`config.mk`:
```
export PLATFORM = asap7
export DESIGN_NAME = spi_xfer_seq_flat
export DESIGN_NICKNAME = d
export VERILOG_FILES = /design/src/rtl/spi_xfer_seq_if.sv /design/src/rtl/spi_xfer_seq.sv /design/src/flat_wrapper.sv
export SDC_FILE = /design/constraint.sdc
export NUM_CORES = 1
export LEC_CHECK = 0
export BUFFER_PORTS_ARGS = -buffer_cell BUFx2_ASAP7_75t_R
export CAP_MARGIN = 20
export CORE_UTILIZATION = 35
export CORNER = TC
export CTS_CLUSTER_SIZE = 14
export DETAILED_ROUTE_END_ITERATION = 6
export PLACE_DENSITY = 0.62
export RECOVER_POWER = 100
export SLEW_MARGIN = 15
export SYNTH_ARGS = -nofsm -noshare
export SYNTH_HDL_FRONTEND = slang
export SYNTH_SLANG_ARGS = --single-unit
```
`constraint.sdc`:
```
# times in ps, capacitances in fF
create_clock -name clk -period 830 [get_ports clk]
set_input_delay 124.5 -clock clk [delete_from_list [all_inputs] [get_ports clk]]
set_output_delay 124.5 -clock clk [all_outputs]
set_load 2 [all_outputs]
```
`src/rtl/spi_xfer_seq_if.sv`:
```
// Command/response streams plus the spi_master register port, bundled for the sequencer.
// The sequencer takes the slave modport; the host/master-side model takes the master modport.
interface spi_xfer_seq_if #(
  parameter int DATA_W = 32,
  parameter int ADDR_W = 4
);
  logic              cmd_valid;
  logic              cmd_ready;
  logic [DATA_W-1:0] cmd_data;
  logic              cmd_rd;

  logic              rsp_valid;
  logic              rsp_ready;
  logic [DATA_W-1:0] rsp_data;
  logic              rsp_err;

  logic [ADDR_W-1:0] spi_address;
  logic [DATA_W-1:0] spi_data_in;
  logic              spi_sel;
  logic              spi_we;
  logic [DATA_W-1:0] spi_data_out;

  modport slave (
    input  cmd_valid, cmd_data, cmd_rd, rsp_ready, spi_data_out,
    output cmd_ready, rsp_valid, rsp_data, rsp_err,
    output spi_address, spi_data_in, spi_sel, spi_we
  );

  modport master (
    output cmd_valid, cmd_data, cmd_rd, rsp_ready, spi_data_out,
    input  cmd_ready, rsp_valid, rsp_data, rsp_err,
    input  spi_address, spi_data_in, spi_sel, spi_we
  );
endinterface

```
`src/rtl/spi_xfer_seq.sv`:
```
// Transfer sequencer for spi_master: write TX, poll READY (with settle window and
// timeout), optionally read RX, and return one response per accepted command.
module spi_xfer_seq #(
  parameter int                DATA_W    = 32,
  parameter int                ADDR_W    = 4,
  parameter logic [ADDR_W-1:0] SPI_TX    = '0,
  parameter logic [ADDR_W-1:0] SPI_READY = ADDR_W'(1),
  parameter logic [ADDR_W-1:0] SPI_RX    = ADDR_W'(2),
  parameter int                SETTLE    = 2,
  parameter int                TIMEOUT   = 65535
) (
  input  logic         clk,
  input  logic         rst,
  spi_xfer_seq_if.slave bus,
  output logic         busy,
  output logic [15:0]  xfer_cnt
);

  localparam logic [15:0] SETTLE_C    = 16'(SETTLE);
  localparam logic [15:0] POLL_LAST_C = 16'(TIMEOUT - 1);

  typedef enum logic [2:0] {
    S_IDLE, S_WR, S_POLL, S_RDA, S_RDD, S_RSP
  } state_t;

  state_t            state_q, state_d;
  logic [DATA_W-1:0] tx_q, tx_d;
  logic              rd_q, rd_d;
  logic [15:0]       cnt_q, cnt_d;
  logic [DATA_W-1:0] rsp_data_q, rsp_data_d;
  logic              rsp_err_q, rsp_err_d;
  logic [ADDR_W-1:0] addr_q, addr_d;
  logic [15:0]       xfer_cnt_q, xfer_cnt_d;
  logic              sel, we, cmd_ready;

  always_ff @(posedge clk) begin
    if (rst) begin
      state_q    <= S_IDLE;
      tx_q       <= '0;
      rd_q       <= 1'b0;
      cnt_q      <= '0;
      rsp_data_q <= '0;
      rsp_err_q  <= 1'b0;
      addr_q     <= '0;
      xfer_cnt_q <= '0;
    end else begin
      state_q    <= state_d;
      tx_q       <= tx_d;
      rd_q       <= rd_d;
      cnt_q      <= cnt_d;
      rsp_data_q <= rsp_data_d;
      rsp_err_q  <= rsp_err_d;
      addr_q     <= addr_d;
      xfer_cnt_q <= xfer_cnt_d;
    end
  end

  always_comb begin
    state_d    = state_q;
    tx_d       = tx_q;
    rd_d       = rd_q;
    cnt_d      = cnt_q;
    rsp_data_d = rsp_data_q;
    rsp_err_d  = rsp_err_q;
    xfer_cnt_d = xfer_cnt_q;
    addr_d     = addr_q;
    sel        = 1'b0;
    we         = 1'b0;
    cmd_ready  = 1'b0;
    unique case (state_q)
      S_IDLE: begin
        // A pending response only exists in S_RSP, so IDLE is always free to accept.
        cmd_ready = !rst;
        if (bus.cmd_valid && cmd_ready) begin
          tx_d    = bus.cmd_data;
          rd_d    = bus.cmd_rd;
          state_d = S_WR;
        end
      end
      S_WR: begin
        sel     = 1'b1;
        we      = 1'b1;
        addr_d  = SPI_TX;
        cnt_d   = '0;
        state_d = S_POLL;
      end
      S_POLL: begin
        sel    = 1'b1;
        addr_d = SPI_READY;
        cnt_d  = cnt_q + 16'd1;
        // Completion is tested first so it wins over a coincident timeout.
        if (cnt_q >= SETTLE_C && |bus.spi_data_out) begin
          if (rd_q) begin
            state_d = S_RDA;
          end else begin
            rsp_data_d = '0;
            rsp_err_d  = 1'b0;
            state_d    = S_RSP;
          end
        end else if (cnt_q == POLL_LAST_C) begin
          rsp_data_d = '0;
          rsp_err_d  = 1'b1;
          state_d    = S_RSP;
        end
      end
      S_RDA: begin
        sel     = 1'b1;
        addr_d  = SPI_RX;
        state_d = S_RDD;
      end
      S_RDD: begin
        sel        = 1'b1;
        addr_d     = SPI_RX;
        rsp_data_d = bus.spi_data_out;
        rsp_err_d  = 1'b0;
        state_d    = S_RSP;
      end
      S_RSP: begin
        if (bus.rsp_ready) begin
          state_d = S_IDLE;
          if (!rsp_err_q) xfer_cnt_d = xfer_cnt_q + 16'd1;
        end
      end
      default: state_d = S_IDLE;
    endcase
  end

  assign bus.cmd_ready   = cmd_ready;
  assign bus.rsp_valid   = (state_q == S_RSP);
  assign bus.rsp_data    = rsp_data_q;
  assign bus.rsp_err     = rsp_err_q;
  assign bus.spi_address = addr_d;
  assign bus.spi_data_in = tx_q;
  assign bus.spi_sel     = sel;
  assign bus.spi_we      = we;
  assign busy            = (state_q != S_IDLE);
  assign xfer_cnt        = xfer_cnt_q;

endmodule

```
`src/flat_wrapper.sv`:
```
// flat-port wrapper written by rule: the top's interface ports become plain ports
module spi_xfer_seq_flat 
#(
  parameter int                DATA_W    = 32,
  parameter int                ADDR_W    = 4,
  parameter logic [ADDR_W-1:0] SPI_TX    = '0,
  parameter logic [ADDR_W-1:0] SPI_READY = ADDR_W'(1),
  parameter logic [ADDR_W-1:0] SPI_RX    = ADDR_W'(2),
  parameter int                SETTLE    = 2,
  parameter int                TIMEOUT   = 65535
)
  (clk, rst, busy, xfer_cnt, bus_cmd_valid, bus_cmd_data, bus_cmd_rd, bus_rsp_ready, bus_spi_data_out, bus_cmd_ready, bus_rsp_valid, bus_rsp_data, bus_rsp_err, bus_spi_address, bus_spi_data_in, bus_spi_sel, bus_spi_we);
  spi_xfer_seq_if #(.DATA_W(DATA_W), .ADDR_W(ADDR_W)) bus_i ();
  input  logic clk;
  input  logic rst;
  output logic busy;
  output logic [15:0] xfer_cnt;
  input wire logic [$bits(bus_i.cmd_valid)-1:0] bus_cmd_valid;
  input wire logic [$bits(bus_i.cmd_data)-1:0] bus_cmd_data;
  input wire logic [$bits(bus_i.cmd_rd)-1:0] bus_cmd_rd;
  input wire logic [$bits(bus_i.rsp_ready)-1:0] bus_rsp_ready;
  input wire logic [$bits(bus_i.spi_data_out)-1:0] bus_spi_data_out;
  output wire logic [$bits(bus_i.cmd_ready)-1:0] bus_cmd_ready;
  output wire logic [$bits(bus_i.rsp_valid)-1:0] bus_rsp_valid;
  output wire logic [$bits(bus_i.rsp_data)-1:0] bus_rsp_data;
  output wire logic [$bits(bus_i.rsp_err)-1:0] bus_rsp_err;
  output wire logic [$bits(bus_i.spi_address)-1:0] bus_spi_address;
  output wire logic [$bits(bus_i.spi_data_in)-1:0] bus_spi_data_in;
  output wire logic [$bits(bus_i.spi_sel)-1:0] bus_spi_sel;
  output wire logic [$bits(bus_i.spi_we)-1:0] bus_spi_we;
  assign bus_i.cmd_valid = bus_cmd_valid;
  assign bus_i.cmd_data = bus_cmd_data;
  assign bus_i.cmd_rd = bus_cmd_rd;
  assign bus_i.rsp_ready = bus_rsp_ready;
  assign bus_i.spi_data_out = bus_spi_data_out;
  assign bus_cmd_ready = bus_i.cmd_ready;
  assign bus_rsp_valid = bus_i.rsp_valid;
  assign bus_rsp_data = bus_i.rsp_data;
  assign bus_rsp_err = bus_i.rsp_err;
  assign bus_spi_address = bus_i.spi_address;
  assign bus_spi_data_in = bus_i.spi_data_in;
  assign bus_spi_sel = bus_i.spi_sel;
  assign bus_spi_we = bus_i.spi_we;
  spi_xfer_seq #(.DATA_W(DATA_W), .ADDR_W(ADDR_W), .SPI_TX(SPI_TX), .SPI_READY(SPI_READY), .SPI_RX(SPI_RX), .SETTLE(SETTLE), .TIMEOUT(TIMEOUT)) u_core (.clk(clk), .rst(rst), .bus(bus_i), .busy(busy), .xfer_cnt(xfer_cnt));
endmodule
```
==> metrics.csv <==
stage;metric;value;unit
run_status;status;finished with violations;
run_status;violations;max-slew violations;
placed_design;hpwl;1090;um
grt;grt_start_max_net_pins;67;
setup_path;cp_slowest_stage_delay;175;ps
sta;finalWorstSetupSlack;163;ps
setup_path;cp_max_fo;66;
yosys;synth_cell_type_count;32;
yosys;syn_area;69.3;um2
sta;finalSetupViolCount;0;
setup_path;cp.arrival;719;ps
setup_path;critPathKind;input port to flop;
grt;overflow;0;
detailed_routing;routed_wl;1470;um
sta;skew;6.36;ps
clock_tree;clkSinkCount;105;
setup_path;setup.worst_path.end_class;flop;
sta;setup_total_negative_slack;0;ps
clock_tree;clk_latency;69;ps
yosys;synth_fp_nets;612;
sta;worst_pin_slew;369;ps
clock_tree;cts_tree;done;
sta;rsz0062_at_grt;no;
final_layout;fin_nets;749;
grt;grt_usage;7.01;%
detailed_routing;drtIter0Drc;112;
detailed_routing;drc_errors;0;
detailed_routing;wl_m3;663;um
sta;hold_viol_final;0;
setup_path;startpoint_type;input port;
sta;max_freq;1500;MHz
final_layout;final_area;84.4;um2
setup_path;cp.required;882;ps
pwr;design_power_total;0.537;mW
floorplan;io_pins;159;
sta;period_needed;667;ps
detailed_routing;dr_wl_m4;152;um
yosys;synth.avg_cell_area;0.128;um2
floorplan;dieArea;258;um2
placed_design;port_buffers;158;
floorplan;die_w;16.1;um
min_path;hp-class;flop to flop;
placed_design;dpl_cell_area;81.5;um2
clock_tree;cts_hold_buf;0;
sta;fin_crit_sh;80.3;%
final_layout;area_delta_synth_final;21.8;%
detailed_routing;wl_per_cell;1.86;um
sta;drv_slew;126;
clock_tree;clockRootBuffer;BUFx4;
setup_path;cp_top_family;buffers and inverters;
grt;first_global_vias;4991;
clock_tree;cts.path.max_buffers;2;
floorplan;core-area;193;um2
yosys;synthCells;543;
yosys;yosysSeqAreaShare;44.2;%
setup_path;cpMaxStageDelayCell;INVx1;
placed_design;pre_cts_ws;330;ps
clock_tree;post-cts-setup-buffer-count;0;
setup_path;r2r_slack;438;ps
clock_tree;cts_buffers;9;
sta;relSlewSlack;-15.3;%
yosys;yosys.area.top_type;DFFHQNx1;
final_layout;antennaDiodeCount;0;
clock_tree;clkTransAtPathRegs;30;ps
yosys;yosysTopAreaCellShare;44.2;%
pwr;power_leakage;76.7;nW
setup_path;crit_path_frequent_cell;BUFx2;
detailed_routing;drt-m2-wl;580;um
final_layout;drive_gt1_share;36.6;%
clock_tree;h-tree-depth;3;
pwr;ir_drop;1.56;mV
detailed_routing;drtAntennaViolNets;0;
setup_path;crit_buf_inv;3;
floorplan;die_y;16.1;um
yosys;yosysWarningCount;1;
setup_path;worstPathCellList;BUFx2, INVx1, AND3x1, NAND2x1, BUFx2, OA21x2;
run;maxCapViolCount;0;
yosys;synthTopCellsByArea;DFFHQNx1 44%, OAI21x1 7.1%, OA21x2 6.3%;
yosys;ys_ff_latch;105;
detailed_routing;routed_via_density;6.55;
clock_tree;cts_resized;0;
floorplan;start_util;35.9;%
grt;grt_pass1_wl;2420;um
floorplan;rows;51;
pwr;power_density;6360;mW/mm2
placed_design;gp_congestion;0.535;
detailed_routing;maxUsedRoutingLayer;M5;
detailed_routing;num_vias;5152;
detailed_routing;drt-pass1-iter-count;3;
-- where the power goes --
part | internal (mW) | leakage, nW | switching [mW]
Clock | 0.0675 | 4.18 | 0.0529
Sequential | 0.205 | 23.3 | 0.0254
Combinational | 0.0873 | 49.2 | 0.0987
-- through the flow --
stage / hold WS, ps / std cells / util (%)
finish: 63.3 / 787 / 43.7
global route: 65.2 / 787 / 43.7
CTS: 63.5 / 787 / 43.7
detailed placement: 63.9 / 771 / 42.1
global placement: 62.9 / 771 / 42.1
floorplan: 61.1 / 543 / -
-- layout make-up --
class                           instances  area, um2
Tap cell                              102       2.97
Sequential cell                       105       30.6
Multi-Input combinational cell        305       31.8
Clock inverter                          2      0.467
Clock buffer                           14       2.64
Inverter                               99       4.33
Fill cell                             958        109
Timing Repair Buffer                  160       11.7
-- per-layer routing --
metal / track usage [%] / up-vias
M1: - / 2100
M2: 15.2 / 2700
M3: 13.0 / 276
M4: 3.81 / 76
M5: 2.33 / 0
M6: 0 / 0
M7: 0 / -
-- synthesized netlist by cell type, drive strengths merged --
library cell / count
AND2: 9
AND3: 20
AND4: 3
AND5: 2
AO21: 5
AO32: 32
AOI21: 10
AOI211: 2
AOI22: 1
BUF: 34
DFFHQN: 105
INV: 99
NAND2: 22
NOR2: 43
NOR3: 5
OA21: 43
OA211: 2
OAI21: 42
OAI22: 1
OR2: 7
OR3: 25
OR4: 14
OR5: 10
XNOR2: 7
-- registers in the layout, summed over array words and instances, names as in the netlist --
| signal | count |
|---|---|
| u_core.bus.rsp_data | 32 |
| u_core.bus.spi_data_in | 32 |
| u_core.cnt_q | 16 |
| u_core.xfer_cnt | 16 |
| u_core.addr_q | 4 |
| u_core.state_q | 3 |
| u_core.bus.rsp_err | 1 |
| u_core.rd_q | 1 |
-- kinds of logic after synthesis --
kind of cell	Yosys count	synth area share (%)
AOI/OAI and AO/OA	138	22.4
xor gates and xnor gates	7	1.64
buffers and inverters	133	10.1
DFF	105	44.2
and+or+nand+nor	160	21.8
-- path summary, 6_finish.rpt --
| check | start | to | depth (start not counted) |
|---|---|---|---|
| min | u_core.addr_q[2] | u_core.addr_q[2] | 2 |
| max reg2reg | u_core.state_q[0] | u_core.bus.spi_data_in[28] | 5 |
| min reg2reg | u_core.addr_q[2] | u_core.addr_q[2] | 2 |
| max | rst | u_core.bus.spi_data_in[28] | 6 |
-- worst reg2reg max path: stages, from the launching register on --
cell	delay, ps
DFFHQNx1	72
AND2x2	37
AND3x1	23
NAND2x1	13
BUFx2	122
OA21x2	111
-- cells in the final DEF (no fill, tap or decap), drive strengths merged --
master,netlist,routed
AOI21,10,10
OA21,43,43
NOR2,43,43
AND2,9,9
AOI211,2,2
AO32,32,32
OAI22,1,1
AO21,5,5
OR2,7,7
OR4,14,14
BUF,34,174
AND3,20,20
XNOR2,7,7
NOR3,5,5
OR3,25,25
AND4,3,3
NAND2,22,22
OAI21,42,42
OR5,10,10
OA211,2,2
AND5,2,2
INV,99,100
DFFHQN,105,105
CKINVDC,0,1
AOI22,1,1
No activity file was read; power rests on OpenSTA's default activity.
